File: config.mk
export PLATFORM = asap7
export DESIGN_NAME = counter_arbiter_flat
export DESIGN_NICKNAME = d
export VERILOG_FILES = /design/src/rtl/counter_arbiter_pkg.sv /design/src/rtl/counter_arbiter_if.sv /design/src/rtl/counter_arbiter_rr_picker.sv /design/src/rtl/counter_arbiter.sv /design/src/flat_wrapper.sv
export SDC_FILE = /design/constraint.sdc
export NUM_CORES = 1
export LEC_CHECK = 0
export BUFFER_PORTS_ARGS = -buffer_cell BUFx2_ASAP7_75t_R
export CAP_MARGIN = 20
export CORE_MARGIN = 1
export CORE_UTILIZATION = 35
export CORNER = TC
export CTS_CLUSTER_DIAMETER = 20
export DETAILED_ROUTE_END_ITERATION = 16
export GPL_TIMING_DRIVEN = 0
export MAX_ROUTING_LAYER = M5
export PLACE_DENSITY = 0.56
export SETUP_SLACK_MARGIN = 2.0
export SLEW_MARGIN = 5
export SYNTH_ARGS = -nofsm -noshare
export SYNTH_HDL_FRONTEND = slang
export SYNTH_HIERARCHICAL = 1
export SYNTH_MINIMUM_KEEP_SIZE = 0
export SYNTH_SLANG_ARGS = --single-unit
File: constraint.sdc
# times in ps, capacitances in fF
create_clock -name clk -period 330 [get_ports clk]
set_input_delay 0 -clock clk [delete_from_list [all_inputs] [get_ports clk]]
set_output_delay 0 -clock clk [all_outputs]
set_load 2 [all_outputs]
File: src/rtl/counter_arbiter_pkg.sv
// Shared types and constants for the counter arbiter: FSM state encoding,
// the default counter width and the round-robin pointer increment.
package counter_arb_pkg;

  typedef enum logic [1:0] {
    IDLE  = 2'd0,
    CLEAR = 2'd1,
    RUN   = 2'd2,
    DONE  = 2'd3
  } arb_state_e;

  localparam int DEFAULT_CNT_W = 4;

  // Modulo-n increment used to move the round-robin pointer past a winner.
  function automatic int next_index(input int idx, input int n);
    return (idx + 1 >= n) ? 0 : idx + 1;
  endfunction

endpackage

File: src/rtl/counter_arbiter_if.sv
// Requester bus plus the shared counter pins, bundled for the arbiter.
// The slave modport is the arbiter's view; master is the requester/counter side.
interface counter_arbiter_if
  import counter_arb_pkg::*;
#(
  parameter int N_REQ = 4,
  parameter int CNT_W = DEFAULT_CNT_W
);

  logic [N_REQ-1:0]       req;
  logic [N_REQ*CNT_W-1:0] req_len;
  logic [N_REQ-1:0]       grant;
  logic [N_REQ-1:0]       done;
  logic                   busy;
  logic                   ctr_reset;
  logic                   ctr_enable;
  logic [CNT_W-1:0]       ctr_value;

  modport master (
    output req, req_len, ctr_value,
    input  grant, done, busy, ctr_reset, ctr_enable
  );

  modport slave (
    input  req, req_len, ctr_value,
    output grant, done, busy, ctr_reset, ctr_enable
  );

endinterface

File: src/rtl/counter_arbiter_rr_picker.sv
// Combinational round-robin picker: rotate the request vector so rr_ptr sits
// at bit 0, take the lowest set bit, then rotate the one-hot result back.
module rr_picker #(
  parameter int N_REQ = 4,
  parameter int PTR_W = $clog2(N_REQ)
) (
  input  logic [N_REQ-1:0] req,
  input  logic [PTR_W-1:0] rr_ptr,
  output logic [N_REQ-1:0] pick,
  output logic             valid
);

  logic [N_REQ-1:0] req_rot;
  logic [N_REQ-1:0] pick_rot;
  logic             found;

  always_comb begin
    req_rot  = '0;
    pick_rot = '0;
    pick     = '0;
    found    = 1'b0;

    for (int i = 0; i < N_REQ; i++) begin
      req_rot[i] = req[PTR_W'((i + int'(rr_ptr)) % N_REQ)];
    end

    for (int i = 0; i < N_REQ; i++) begin
      if (req_rot[i] && !found) begin
        pick_rot[i] = 1'b1;
        found       = 1'b1;
      end
    end

    for (int i = 0; i < N_REQ; i++) begin
      pick[PTR_W'((i + int'(rr_ptr)) % N_REQ)] = pick_rot[i];
    end

    valid = |req;
  end

endmodule

File: src/rtl/counter_arbiter.sv
// Shares one external counter among N_REQ requesters: round-robin grant,
// one-cycle counter clear, req_len cycles of enable, then a done pulse.
module counter_arbiter
  import counter_arb_pkg::*;
#(
  parameter int N_REQ = 4,
  parameter int CNT_W = DEFAULT_CNT_W
) (
  input logic              clk,
  input logic              reset,
  counter_arbiter_if.slave bus
);

  localparam int PTR_W = $clog2(N_REQ);

  arb_state_e       state_q, state_d;
  logic [N_REQ-1:0] grant_q, grant_d;
  logic [N_REQ-1:0] done_q, done_d;
  logic [CNT_W-1:0] target_q, target_d;
  logic [PTR_W-1:0] rr_ptr_q, rr_ptr_d;
  logic             busy_q, busy_d;
  logic             ctr_reset_q, ctr_reset_d;
  logic             ctr_enable_q, ctr_enable_d;

  logic [N_REQ-1:0] pick;
  logic             pick_valid;
  logic [CNT_W-1:0] pick_len;
  logic [PTR_W-1:0] winner_idx;
  logic [PTR_W-1:0] next_ptr;
  logic             owner_live;
  logic             run_last;

  rr_picker #(
    .N_REQ (N_REQ),
    .PTR_W (PTR_W)
  ) u_picker (
    .req    (bus.req),
    .rr_ptr (rr_ptr_q),
    .pick   (pick),
    .valid  (pick_valid)
  );

  always_comb begin
    pick_len   = '0;
    winner_idx = '0;
    for (int i = 0; i < N_REQ; i++) begin
      if (pick[i]) pick_len = bus.req_len[i*CNT_W +: CNT_W];
      if (grant_q[i]) winner_idx = PTR_W'(i);
    end
    next_ptr   = PTR_W'(next_index(int'(winner_idx), N_REQ));
    owner_live = |(grant_q & bus.req);
    // The counter was cleared before RUN, so it reads target-1 on the last enabled cycle.
    run_last   = (bus.ctr_value == (target_q - CNT_W'(1)));
  end

  always_ff @(posedge clk) begin
    if (!reset) begin
      state_q      <= IDLE;
      grant_q      <= '0;
      done_q       <= '0;
      target_q     <= '0;
      rr_ptr_q     <= '0;
      busy_q       <= 1'b0;
      ctr_reset_q  <= 1'b0;
      ctr_enable_q <= 1'b0;
    end else begin
      state_q      <= state_d;
      grant_q      <= grant_d;
      done_q       <= done_d;
      target_q     <= target_d;
      rr_ptr_q     <= rr_ptr_d;
      busy_q       <= busy_d;
      ctr_reset_q  <= ctr_reset_d;
      ctr_enable_q <= ctr_enable_d;
    end
  end

  always_comb begin
    state_d = state_q;
    case (state_q)
      IDLE: begin
        if (pick_valid) state_d = CLEAR;
      end
      CLEAR: begin
        if (!owner_live)          state_d = IDLE;
        else if (target_q == '0)  state_d = DONE;
        else                      state_d = RUN;
      end
      RUN: begin
        if (!owner_live)   state_d = IDLE;
        else if (run_last) state_d = DONE;
      end
      DONE: begin
        state_d = IDLE;
      end
      default: begin
        state_d = IDLE;
      end
    endcase
  end

  // Registered outputs are derived from the transition being taken, so every
  // pin changes on the same edge as the state it belongs to.
  always_comb begin
    grant_d      = grant_q;
    target_d     = target_q;
    rr_ptr_d     = rr_ptr_q;
    done_d       = '0;
    ctr_reset_d  = 1'b0;
    ctr_enable_d = 1'b0;
    busy_d       = (state_d != IDLE);

    case (state_q)
      IDLE: begin
        if (pick_valid) begin
          grant_d     = pick;
          target_d    = pick_len;
          ctr_reset_d = 1'b1;
        end
      end
      CLEAR, RUN: begin
        if (state_d == IDLE) begin
          grant_d  = '0;
          rr_ptr_d = next_ptr;
        end else if (state_d == DONE) begin
          done_d = grant_q;
        end else begin
          ctr_enable_d = 1'b1;
        end
      end
      DONE: begin
        grant_d  = '0;
        rr_ptr_d = next_ptr;
      end
      default: begin
        grant_d = '0;
      end
    endcase
  end

  assign bus.grant      = grant_q;
  assign bus.done       = done_q;
  assign bus.busy       = busy_q;
  assign bus.ctr_reset  = ctr_reset_q;
  assign bus.ctr_enable = ctr_enable_q;

endmodule

File: src/flat_wrapper.sv
// flat-port wrapper written by rule: the top's interface ports become plain ports
module counter_arbiter_flat import counter_arb_pkg::*;
#(
  parameter int N_REQ = 4,
  parameter int CNT_W = DEFAULT_CNT_W
)
  (clk, reset, bus_req, bus_req_len, bus_ctr_value, bus_grant, bus_done, bus_busy, bus_ctr_reset, bus_ctr_enable);
  counter_arbiter_if #(.N_REQ(N_REQ), .CNT_W(CNT_W)) bus_i ();
  input logic clk;
  input logic reset;
  input wire logic [$bits(bus_i.req)-1:0] bus_req;
  input wire logic [$bits(bus_i.req_len)-1:0] bus_req_len;
  input wire logic [$bits(bus_i.ctr_value)-1:0] bus_ctr_value;
  output wire logic [$bits(bus_i.grant)-1:0] bus_grant;
  output wire logic [$bits(bus_i.done)-1:0] bus_done;
  output wire logic [$bits(bus_i.busy)-1:0] bus_busy;
  output wire logic [$bits(bus_i.ctr_reset)-1:0] bus_ctr_reset;
  output wire logic [$bits(bus_i.ctr_enable)-1:0] bus_ctr_enable;
  assign bus_i.req = bus_req;
  assign bus_i.req_len = bus_req_len;
  assign bus_i.ctr_value = bus_ctr_value;
  assign bus_grant = bus_i.grant;
  assign bus_done = bus_i.done;
  assign bus_busy = bus_i.busy;
  assign bus_ctr_reset = bus_i.ctr_reset;
  assign bus_ctr_enable = bus_i.ctr_enable;
  counter_arbiter #(.N_REQ(N_REQ), .CNT_W(CNT_W)) u_core (.clk(clk), .reset(reset), .bus(bus_i));
endmodule
* After elaboration in Yosys (flattened, before gate mapping)
Index checks and enable logic that the tools add are counted.
Word-level totals: register bits after elaboration 19, latch bits 0, RAM bits 0, ROM bits 0, bits of input ports 26, output and inout bits 11, logic and storage cells 108, memories 0
Operators by class: add/sub/neg operators 5, $mul 0, div/mod/pow operators 0, $lt $le $gt $ge 9, equal/unequal tests 7, shift-type cells 0, muxes and demuxes 50, bitwise logic cells 5, reduce and logical (&&, ||, !) cells 24
Operators by type and width (count):
- 2-to-1 mux 4 bit | 6
- 2-to-1 mux 1 bit | 22
- less-than comparator 2 x 4 -> 1 bit (second input constant) | 4
- 2-to-1 mux 2 bit | 8
- bitwise mux 4 bit | 3
- case mux 4 bit (3 select lines) | 1
- OR reduction 4 bit | 3
- AND 4 bit | 2
- binary-select mux 1 bit (select 2 bit) | 4
- demux 1 bit (select 2 bit) | 4
- >= comparator 2 x 1 -> 1 bit (second input constant) | 4
- case mux 2 bit (4 select lines) | 1
- AND reduction 2 bit | 4
- logical AND 1 bit | 7
- equality test 2 bit (second input constant) | 3
- adder 2 bit (first input constant) | 2
- equality test 4 bit | 1
- logical NOT 2 bit | 2
- logical NOT 4 bit | 1
- != test 2 x 1 -> 1 bit (second input constant) | 2
- case mux 2 bit (2 select lines) | 1
- nonzero test 2 bit | 2
- subtractor 4 x 1 -> 4 bit (second input constant) | 1
- adder 2 x 1 -> 3 bit (second input constant) | 1
- other kinds (7) | 11

* Logic depth before layout (Yosys ltp)
Gate-level depths: netlist of run 1.
depth in word-level cells 18, gate-level depth with buffers 10

* By module
The synthesis of run 1 kept the hierarchy.
Modules (own cells, without submodules):
- counter_arbiter | times used 1, cells an instance 112, area each 14.420 um2, seq. area each 5.540 um2
- rr_picker | times used 1, cells an instance 13, area each 1.341 um2, seq. area each 0.000 um2

* Worst setup path before layout of run 1
Ideal clock, no wire load.
path kind flip-flop to flip-flop, from register u_core.rr_ptr_q[1], to register u_core.target_q[0], setup time 20.1 ps, arrival 257.5 ps, slack 52.3 ps, cell stages (with the launch flop) 11, path buffers 1, clock period less this slack 277.7 ps, cell sequence DFFHQNx1 -> INVx1 -> BUFx6f -> OAI21x1 -> OA211x2 -> INVx1 -> AND2x2 -> AO221x1 -> OA21x2 -> AO21x1 -> OA211x2
RTL lines:
- start, declared | RTL line counter_arbiter.sv:20 | logic [PTR_W-1:0] rr_ptr_q, rr_ptr_d;
- start signal, assigned | RTL line counter_arbiter.sv:71 | rr_ptr_q <= rr_ptr_d;
- parallel branches: the longest is 13 deep, another holds adder 1 x 2 -> 2 bit
- bitwise mux 4 bit (*) | RTL line counter_arbiter_rr_picker.sv:35 | pick[PTR_W'((i + int'(rr_ptr)) % N_REQ)] = pick_rot[i];
- via u_core.pick[1] | RTL line counter_arbiter.sv:25 | logic [N_REQ-1:0] pick;
- 2-to-1 mux 4 bit (*) (3 in a row) | RTL line counter_arbiter.sv:47 | if (pick[i]) pick_len = bus.req_len[i*CNT_W +: CNT_W];
- end signal, assigned | RTL line counter_arbiter.sv:70 | target_q <= target_d;
- end, declared | RTL line counter_arbiter.sv:19 | logic [CNT_W-1:0] target_q, target_d;
Mark *: on every way through the listed nets, which the timed path passes. The select of a mux whose other input is x is not followed. A chain may end at the register's enable or synchronous reset.

* Worst setup path after layout of run 1
Ends and elaborated chain as after synthesis.

==> impl_metrics.py, run 1 <==
metrics = {
    "outcome": {
        "outcome": "complete, no violations",
    },
    "finish": {
        "final_common_cell": "BUFx2",
        "final_area_um2": 20.4,
        "area_delta_synth_final_pct": 29.4,
        "layout-drive-gt1-share": 0.512,
        "diodes": 0,
        "most-common-layout-cells": "BUFx2, INVx1, DFFHQNx1",
        "nets": 195,
        "postLayoutCoreUtil": 0.474,
    },
    "global_routing": {
        "grt_pass1_wl_um": 538,
        "grt_pass1_vias": 1244,
        "grt_use_total": 0.0715,
        "grt_overflow": 0,
        "grt_max_degree": 12,
    },
    "clock_tree": {
        "postCtsSetupBuffers": 0,
        "numCtsBuffers": 3,
        "clk_pin_slew_ps": 37,
        "cts.sinks": 19,
        "cts_tree": "built",
        "cts_htree_levels": 1,
        "cts_buffer_depth": 2,
        "cts_root_buffer": "BUFx2",
        "clock_latency_ps": 47,
    },
    "run": {
        "cap_violations": 0,
    },
    "floorplanning": {
        "die_w_um": 8.71,
        "core_area_um2": 43.0,
        "io_pins": 37,
        "start_util": 0.366,
        "std_cell_rows": 24,
        "dieArea_um2": 75.9,
        "chipHeight_um": 8.71,
    },
    "routing": {
        "ant_nets": 0,
        "viasPerCell": 5.92,
        "wirelength_um": 322,
        "wl_m3_um": 151,
        "wl_m2_um": 133,
        "first_pass_iters": 4,
        "drt_iter0_drc": 21,
        "vias": 1279,
        "m4_length_um": 18,
        "routedWlPerCell_um": 1.49,
        "drc": 0,
    },
    "power_and_ir_drop": {
        "p_per_area_nw_per_um2": 8900,
        "p_leak_uw": 0.0170,
        "vdd_ir_drop_max_v": 0.00170,
    },
    "worst_hold_path": {
        "hold_path_depth": 3,
        "hold_path_class": "input port to flop",
    },
    "sta": {
        "rsz0062_at_grt": "no",
        "hold_slack_ps": 8.01,
        "period_share": 0.901,
        "setup-tns-final_ps": 0,
        "min_period_ps": 297,
        "tightestPinTransition_ps": 61.1,
        "setup_violations": 0,
        "slew_violations": 0,
        "slew_headroom": 0.809,
        "hold_violations": 0,
        "clock.fmax_ghz": 3.36,
        "fin_skew_ps": 5.19,
    },
    "setup_path": {
        "end_kind": "flop",
        "rr_worst_depth": 10,
        "crit_path_start_kind": "flop",
        "cp.required_ps": 364,
        "ff2ff_setup_slack_ps": 33,
        "path_class": "flop to flop",
        "crit_arrival_ps": 332,
        "cp_max_fo": 6,
    },
    "logic_synthesis": {
        "ys.flop_type": "DFFHQNx1",
        "syn_area_um2": 15.8,
        "synth.avg_cell_area_um2": 0.126,
        "synth_cell_types": 37,
        "synth_cells": 125,
        "synth_seq_cells": 19,
        "ys_async_sr_fraction": 0,
        "seq_area_frac_synth": 0.352,
        "ys_warn_count": 34,
    },
    "place": {
        "portBuffers": 36,
        "placed_area_um2": 19.8,
        "place_congestion": 0.533,
        "hpwl_um": 269,
    },
}
cell usage after synthesis (2+ instances only):
| cell | n | area [um^2] |
|---|---|---|
| OA211x2 | 11 | 1.28 |
| OAI21x1 | 3 | 0.350 |
| INVx2 | 3 | 0.175 |
| INVx1 | 19 | 0.831 |
| AO21x1 | 8 | 0.700 |
| AO22x1 | 2 | 0.262 |
| NAND2x1 | 3 | 0.262 |
| AO221x1 | 6 | 0.875 |
| DFFHQNx1 | 19 | 5.54 |
| AND3x2 | 5 | 0.510 |
| AO32x1 | 3 | 0.350 |
| AND3x1 | 4 | 0.350 |
| OA21x2 | 5 | 0.510 |
| BUFx2 | 3 | 0.219 |
| AND2x2 | 5 | 0.437 |
| XOR2x2 | 2 | 0.321 |
| NOR2x1 | 4 | 0.350 |
sequential cells by signal (all words and copies together), names as in the netlist:
name	cells
u_core/bus.done	4
u_core/bus.grant	4
u_core/target_q	4
u_core/rr_ptr_q	2
u_core/state_q	2
u_core/bus.busy	1
u_core/bus.ctr_enable	1
u_core/bus.ctr_reset	1
critical path, cell delays in order, from the launching register on:
cell and delay [ps]:
DFFHQNx1 64, INVx1 17, BUFx6f 22, OAI21x1 10, OA211x2 43, INVx1 11
AND2x2 24, AO221x1 27, OA21x2 22, AO21x1 17, OA211x2 26
final timing paths:
check                 startpoint                  to
max           u_core/rr_ptr_q[1]  u_core/target_q[0]
min                   bus_req[3]   u_core/state_q[1]
max reg2reg   u_core/rr_ptr_q[1]  u_core/target_q[0]
min reg2reg  u_core/bus.grant[0]  u_core/bus.done[0]
final cells by class:
cell class	count	area, um^2
plain buffers	4	0.365
repair buffers	38	2.77
inverters	24	1.18
fillers	226	22.6
tie cells	2	0.0875
well taps	48	1.40
flip-flops and latches	19	5.54
clock buffers	4	0.423
multi-input cells	77	8.63
metrics by stage:
step / setup slack (ps) / total power (uW) / cells
floorplan: 52.3 / 126 / 126
global placement: 40.8 / 140 / 210
detailed placement: 38.9 / 140 / 210
CTS: 33.2 / 182 / 216
global route: 20.9 / 187 / 216
finish: 32.7 / 182 / 216
cell families after synthesis:
family | after synthesis | share of synthesized area
other | 1 | 0.00278
and+or+nand+nor | 30 | 0.187
AOI/OAI and AO/OA | 42 | 0.311
xor gates and xnor gates | 4 | 0.0416
DFF | 19 | 0.352
buffers and inverters | 28 | 0.0981
adders and majority gates | 1 | 0.00833
where the power goes:
group          switching [uW]  total, uW  leakage [uW]  internal (uW)
combinational            26.7       56.8        0.0122           30.1
clock                    22.0       44.1      0.000512           22.1
sequential               5.18       80.7       0.00425           75.5
routing by layer:
| metal | global-route usage | part of all wire | vias to the layer above |
|---|---|---|---|
| M1 | - | - | 527 |
| M2 | 0.118 | 0.41 | 668 |
| M3 | 0.106 | 0.47 | 64 |
| M4 | 0.0124 | 0.056 | 20 |
| M5 | 0.0317 | 0.056 | 0 |
| M6 | - | 0 | 0 |
| M7 | - | 0 | - |
repair_timing:
item | in CTS | in global routing
hold buffers | 2 | 0
resized for setup | 0 | 0
endpoints found under the hold margin | 7 | 0
No activity file was read; power rests on OpenSTA's default activity.
==> inputs of run 2 (changes only) <==
--- a/config.mk
+++ b/config.mk
@@ -16,7 +16,6 @@
 export MAX_ROUTING_LAYER = M5
 export PLACE_DENSITY = 0.56
 export SETUP_SLACK_MARGIN = 2.0
-export SLEW_MARGIN = 5
 export SYNTH_ARGS = -nofsm -noshare
 export SYNTH_HDL_FRONTEND = slang
 export SYNTH_HIERARCHICAL = 1
==> constraint.sdc (replaced) <==
# times in ps, capacitances in fF
create_clock -name clk -period 282 [get_ports clk]
set_input_delay 0 -clock clk [delete_from_list [all_inputs] [get_ports clk]]
set_output_delay 0 -clock clk [all_outputs]
set_load 2 [all_outputs]
==> run 2 against run 1 <==
  * The run now ends with setup timing unresolved
  * First-iteration DRC count grew 4.8%
  * Largest power group unchanged
  * Cell area grew 1.9%
  * Critical endpoint unchanged
  * Die area is the same
  * Critical path depth is the same
  * Sequential cell count is the same
  * Highest routed layer unchanged
  * Cell count grew 1.4%
  * Largest cell class unchanged
  * Combinational power grew 21%
  * Via count grew 1.4%
  * Worst hold slack gained 0.13 ps
==> impl_metrics.py, run 2 (same netlist as run 1, synthesis figures left out) <==
metrics = {
    "finish": {
        "final_common_cell": "BUFx2",
        "nets": 198,
        "most-common-layout-cells": "BUFx2, DFFHQNx1, INVx1",
        "layout-drive-gt1-share": 0.526,
        "area_delta_synth_final_pct": 31.9,
        "fillers": 228,
        "diodes": 0,
    },
    "worst_hold_path": {
        "hold_end": "u_core/state_q[1]",
        "hold_path_class": "input port to flop",
        "hold_start": "bus_req[3]",
        "hold_path_depth": 3,
    },
    "outcome": {
        "violations": "setup timing",
        "outcome": "finished with violations",
    },
    "power_and_ir_drop": {
        "p_clk_frac": 0.239,
        "p_sw_frac": 0.296,
        "p_per_area_nw_per_um2": 10300,
        "vdd_ir_drop_max_v": 0.00199,
        "seqPwrFrac": 0.439,
        "p_switching_uw": 63.6,
        "p_int_uw": 151,
        "comb_power_share": 0.322,
        "p_leak_uw": 0.0178,
    },
    "sta": {
        "fin_skew_ps": 5.08,
        "period_share": 1.03,
        "slew_violations": 0,
        "setup-tns-final_ps": -7.89,
        "setup_ws_ps": -7.75,
        "hold_violations": 0,
        "clock.fmax_ghz": 3.45,
        "rsz0062_at_grt": "yes",
        "min_period_ps": 290,
        "setup_violations": 2,
        "hold_slack_ps": 8.14,
        "slew_headroom": 0.809,
        "tightestPinTransition_ps": 61.1,
    },
    "place": {
        "hpwl_um": 269,
        "portBuffers": 36,
        "place_congestion": 0.533,
    },
    "routing": {
        "drt_iter0_drc": 22,
        "wl_m3_um": 152,
        "viasPerCell": 5.92,
        "wirelength_um": 326,
        "vias": 1297,
        "first_pass_iters": 4,
        "wl_m2_um": 133,
        "m4_length_um": 19,
        "drc": 0,
        "routedWlPerCell_um": 1.49,
        "ant_nets": 0,
        "highest_layer": "M5",
    },
    "setup_path": {
        "cpMaxStageDelayCell": "DFFHQNx1",
        "rr_worst_depth": 10,
        "r2r-end": "u_core/target_q[0]",
        "cp.required_ps": 326,
        "cpPeakStageDelay_ps": 61,
        "end_kind": "flop",
        "crit_arrival_ps": 334,
        "crit_path_start_kind": "flop",
        "path_delay_family": "compound AO/OA/AOI/OAI gates",
        "rr_startpoint": "u_core/rr_ptr_q[1]",
        "cp_max_fo": 4,
        "path_class": "flop to flop",
        "timing.critical_path.cells": "INVx1, BUFx6f, BUFx6f, OAI21x1, OA211x2, AND2x4, AO221x1, OA21x2, AO21x1, OA211x2",
        "cp_num_buf_inv": 3,
        "ff2ff_setup_slack_ps": -8,
    },
    "run": {
        "cap_violations": 0,
    },
    "floorplanning": {
        "die_w_um": 8.71,
        "chipHeight_um": 8.71,
        "io_pins": 37,
        "start_util": 0.366,
        "core_area_um2": 43.0,
        "dieArea_um2": 75.9,
        "std_cell_rows": 24,
    },
    "global_routing": {
        "grt_max_degree": 12,
        "grt_pass1_wl_um": 543,
        "grt_overflow": 0,
        "grt_use_total": 0.0721,
        "grt_pass1_vias": 1266,
    },
    "clock_tree": {
        "cts_buffer_depth": 2,
        "cts_htree_levels": 1,
        "clock_latency_ps": 47,
        "cts_root_buffer": "BUFx2",
        "cts.sinks": 19,
        "numCtsBuffers": 3,
        "clk_pin_slew_ps": 36,
        "cts_tree": "built",
    },
}
## run 2: cell count changes in the layout (fill, tap and decap cells not counted), sizes merged
cell  change
BUF       +3
## run 2: power by group through the flow
stage	clock network [uW]	logic, uW	registers (uW)
detailed placement	0	66.1	97.9
finish	51.4	69.0	94.3
global placement	0	65.5	97.8
CTS	52.3	68.5	94.3
floorplan	0	50.8	97.1
global route	53.9	72.6	94.7
## run 2: how the worst max path moves through the flow
stage,startpoint,to,cells after the start
after detailed placement,u_core/rr_ptr_q[1],u_core/target_q[0],10
after global routing,u_core/rr_ptr_q[1],u_core/target_q[0],10
after global placement,u_core/rr_ptr_q[1],u_core/target_q[0],10
after floorplan,u_core/rr_ptr_q[1],u_core/target_q[0],10
after CTS,u_core/rr_ptr_q[1],u_core/target_q[0],10
final,u_core/rr_ptr_q[1],u_core/target_q[0],10
## run 2: cell type report
type / count / area [um^2] / share of cell area
multi-input combinational: 77 / 8.69 / 0.418
sequential: 19 / 5.54 / 0.266
timing repair buffer: 41 / 3.09 / 0.149
tap: 48 / 1.40 / 0.0673
inverter: 24 / 1.20 / 0.0575
clock buffer: 4 / 0.423 / 0.0203
buffer: 4 / 0.365 / 0.0175
tie: 2 / 0.0875 / 0.00421
## run 2: worst reg2reg max path, delay by kind of cell (launching register included)
family / cells / stage delay, ps
AND/OR/NAND/NOR: 1 / 22
flip-flops: 1 / 61
AO/OA/AOI/OAI: 6 / 150
buffers and inverters: 3 / 54
## run 2: what timing repair did
| item | 4_1_cts | 5_1_grt |
|---|---|---|
| gates resized for setup | 2 | 0 |
| setup buffers | 2 | 1 |
| hold buffers | 2 | 0 |
| setup endpoints to repair | 3 | 4 |
| pin swaps | 8 | 3 |
| endpoints found under the hold margin | 7 | 0 |
## run 2: per-layer routing
layer  track usage  vias to the layer above
M3           0.108                       67
M2           0.118                      675
M7               -                        -
M5          0.0317                        0
M6               -                        0
M1               -                      533
M4          0.0130                       22
## run 2: through the flow
step                      power, uW  std cells  setup WS (ps)   util  area (um^2)
final                           215        219          -7.75  0.483         20.8
after global routing            221        219          -16.8  0.483         20.8
after CTS                       215        218          -8.94  0.481         20.7
after detailed placement        164        210          -9.10  0.461         19.8
after global placement          163        210          -7.22  0.461         19.8
after floorplan                 148        126           4.34      -         15.8
==> inputs of run 3 (changes only) <==
--- a/config.mk
+++ b/config.mk
@@ -7,7 +7,7 @@
 export LEC_CHECK = 0
 export BUFFER_PORTS_ARGS = -buffer_cell BUFx2_ASAP7_75t_R
 export CAP_MARGIN = 20
-export CORE_MARGIN = 1
+export CORE_MARGIN = 1.2
 export CORE_UTILIZATION = 35
 export CORNER = TC
 export CTS_CLUSTER_DIAMETER = 20
==> run 3 against run 2 <==
  * The run still ends with setup timing unresolved
  * Wire length up 3.4%
  * Die area rose by 9.4%
  * Worst hold slack lost 0.73 ps
  * Clock power is 44% higher
  * Global-route usage shrank 0.37 points
  * Via count increased by 0.62%
  * Critical path type unchanged
==> impl_metrics.py, run 3 (same netlist as run 1, synthesis figures left out) <==
metrics = {
    "setup_path": {
        "cp_num_buf_inv": 3,
        "cpMaxStageDelayCell": "DFFHQNx1",
        "end_kind": "flop",
        "cp_num_cells": 10,
        "crit_path_start_kind": "flop",
        "startpoint": "u_core/rr_ptr_q[1]",
        "cp.required_ps": 318,
        "ff2ff_setup_slack_ps": -1,
        "path_delay_family": "compound AO/OA/AOI/OAI gates",
        "r2r-end": "u_core/target_q[0]",
        "path_class": "flop to flop",
        "rr_startpoint": "u_core/rr_ptr_q[1]",
        "crit_arrival_ps": 319,
        "timing.critical_path.cells": "INVx1, BUFx6f, OAI21x1, OA211x2, INVx1, AND2x4, AO221x1, OA21x2, AO21x1, OA211x2",
        "cpPeakStageDelay_ps": 61,
        "cp_max_fo": 5,
        "rr_worst_depth": 10,
        "critical_path.endpoint": "u_core/target_q[0]",
    },
    "sta": {
        "setup_ws_ps": -1.15,
        "hold_violations": 0,
        "fin_skew_ps": 5.35,
        "min_period_ps": 283,
        "slew_headroom": 0.814,
        "setup_violations": 1,
        "hold_slack_ps": 7.41,
        "setup-tns-final_ps": -1.15,
        "period_share": 1.00,
        "clock.fmax_ghz": 3.53,
        "slew_violations": 0,
        "tightestPinTransition_ps": 59.4,
        "rsz0062_at_grt": "yes",
    },
    "routing": {
        "drt_iter0_drc": 26,
        "vias": 1305,
        "routedWlPerCell_um": 1.54,
        "viasPerCell": 5.96,
        "ant_nets": 0,
        "drc": 0,
        "wirelength_um": 337,
        "first_pass_iters": 2,
    },
    "global_routing": {
        "grt_use_total": 0.0685,
        "grt_max_degree": 13,
        "grt_pass1_vias": 1312,
        "grt_overflow": 0,
        "grt_pass1_wl_um": 547,
    },
    "power_and_ir_drop": {
        "p_leak_uw": 0.0180,
        "p_sw_frac": 0.277,
        "vdd_ir_drop_max_v": 0.00220,
        "p_int_uw": 171,
        "p_clk_frac": 0.311,
        "p_per_area_nw_per_um2": 11300,
        "seqPwrFrac": 0.397,
        "p_switching_uw": 65.8,
        "comb_power_share": 0.293,
    },
    "place": {
        "place_congestion": 0.517,
        "placed_area_um2": 19.8,
        "dp.cells": 210,
        "hpwl_um": 276,
        "portBuffers": 36,
    },
    "clock_tree": {
        "cts_htree_levels": 1,
        "cts_tree": "built",
        "clock_latency_ps": 48,
        "cts_root_buffer": "BUFx2",
        "numCtsBuffers": 3,
        "cts.sinks": 19,
        "cts_buffer_depth": 2,
        "clk_pin_slew_ps": 39,
    },
    "floorplanning": {
        "chipHeight_um": 9.11,
        "start_util": 0.366,
        "core_area_um2": 43.0,
        "die_w_um": 9.11,
        "std_cell_rows": 24,
        "dieArea_um2": 83.0,
        "io_pins": 37,
    },
    "finish": {
        "postLayoutCoreUtil": 0.487,
        "area_delta_synth_final_pct": 32.9,
        "final_area_um2": 21.0,
        "layout-drive-gt1-share": 0.520,
        "most-common-layout-cells": "BUFx2, INVx1, DFFHQNx1",
        "diodes": 0,
        "nets": 198,
        "finalNonFillerCells": 219,
        "final_common_cell": "BUFx2",
    },
    "run": {
        "cap_violations": 0,
    },
    "outcome": {
        "violations": "setup timing",
        "outcome": "finished with violations",
    },
    "worst_hold_path": {
        "hold_start": "bus_req[3]",
        "hold_path_class": "input port to flop",
    },
}
==> run 3: worst min-delay path, delay by kind of cell <==
kind	cells	cell delay (ps)
and+or+nand+nor	1	20
AOI/OAI and AO/OA	1	34
buffers and inverters	1	21
==> run 3: cell type report <==
cell class                      instances  area, um^2
Tie cell                                2      0.0875
Inverter                               24        1.18
Fill cell                             231        22.1
Clock buffer                            4       0.656
Tap cell                               48        1.40
Buffer                                  4       0.365
Multi-Input combinational cell         77        8.69
Sequential cell                        19        5.54
Timing Repair Buffer                   41        3.03
==> run 3: routing by layer <==
layer	track usage	vias up	routed length, um
M7	-	-	0
M6	-	0	0
M5	0.0245	0	18
M4	0.0148	17	26
M3	0.106	60	157
M2	0.111	696	135
M1	-	532	-
==> run 3: how the worst min path moves through the flow <==
| stage | to | slack, ps | cells past startpoint |
|---|---|---|---|
| 3_3_place_gp | u_core/bus.ctr_enable | 34 | 2 |
| 6_report | u_core/state_q[1] | 7 | 3 |
| 3_5_place_dp | u_core/bus.ctr_enable | 35 | 2 |
| 5_1_grt | u_core/state_q[1] | 7 | 3 |
| 2_1_floorplan | u_core/bus.ctr_enable | 7 | 1 |
| 4_1_cts | u_core/state_q[1] | 5 | 3 |
==> run 3: stage by stage <==
stage	worst slack [ps]	power (uW)
5_1_grt	-12.1	244
3_3_place_gp	-6.62	163
3_5_place_dp	-7.46	164
4_1_cts	-2.01	236
6_report	-1.15	237
2_1_floorplan	4.34	148
==> run 3: power by group through the flow <==
stage / Sequential [uW] / Clock [uW] / Combinational, uW
4_1_cts: 94.2 / 74.2 / 67.9
6_report: 94.1 / 73.8 / 69.4
3_3_place_gp: 97.7 / 0 / 65.6
3_5_place_dp: 97.8 / 0 / 66.3
2_1_floorplan: 97.1 / 0 / 50.8
5_1_grt: 94.6 / 76.7 / 73.2
==> run 3: timing repair <==
action                                 4_1_cts  5_1_grt
pin swaps                                    3        3
hold buffers                                 2        0
setup buffers                                2        1
endpoints found under the hold margin        8        0
setup endpoints to repair                    2        3
gates resized for setup                      0        1
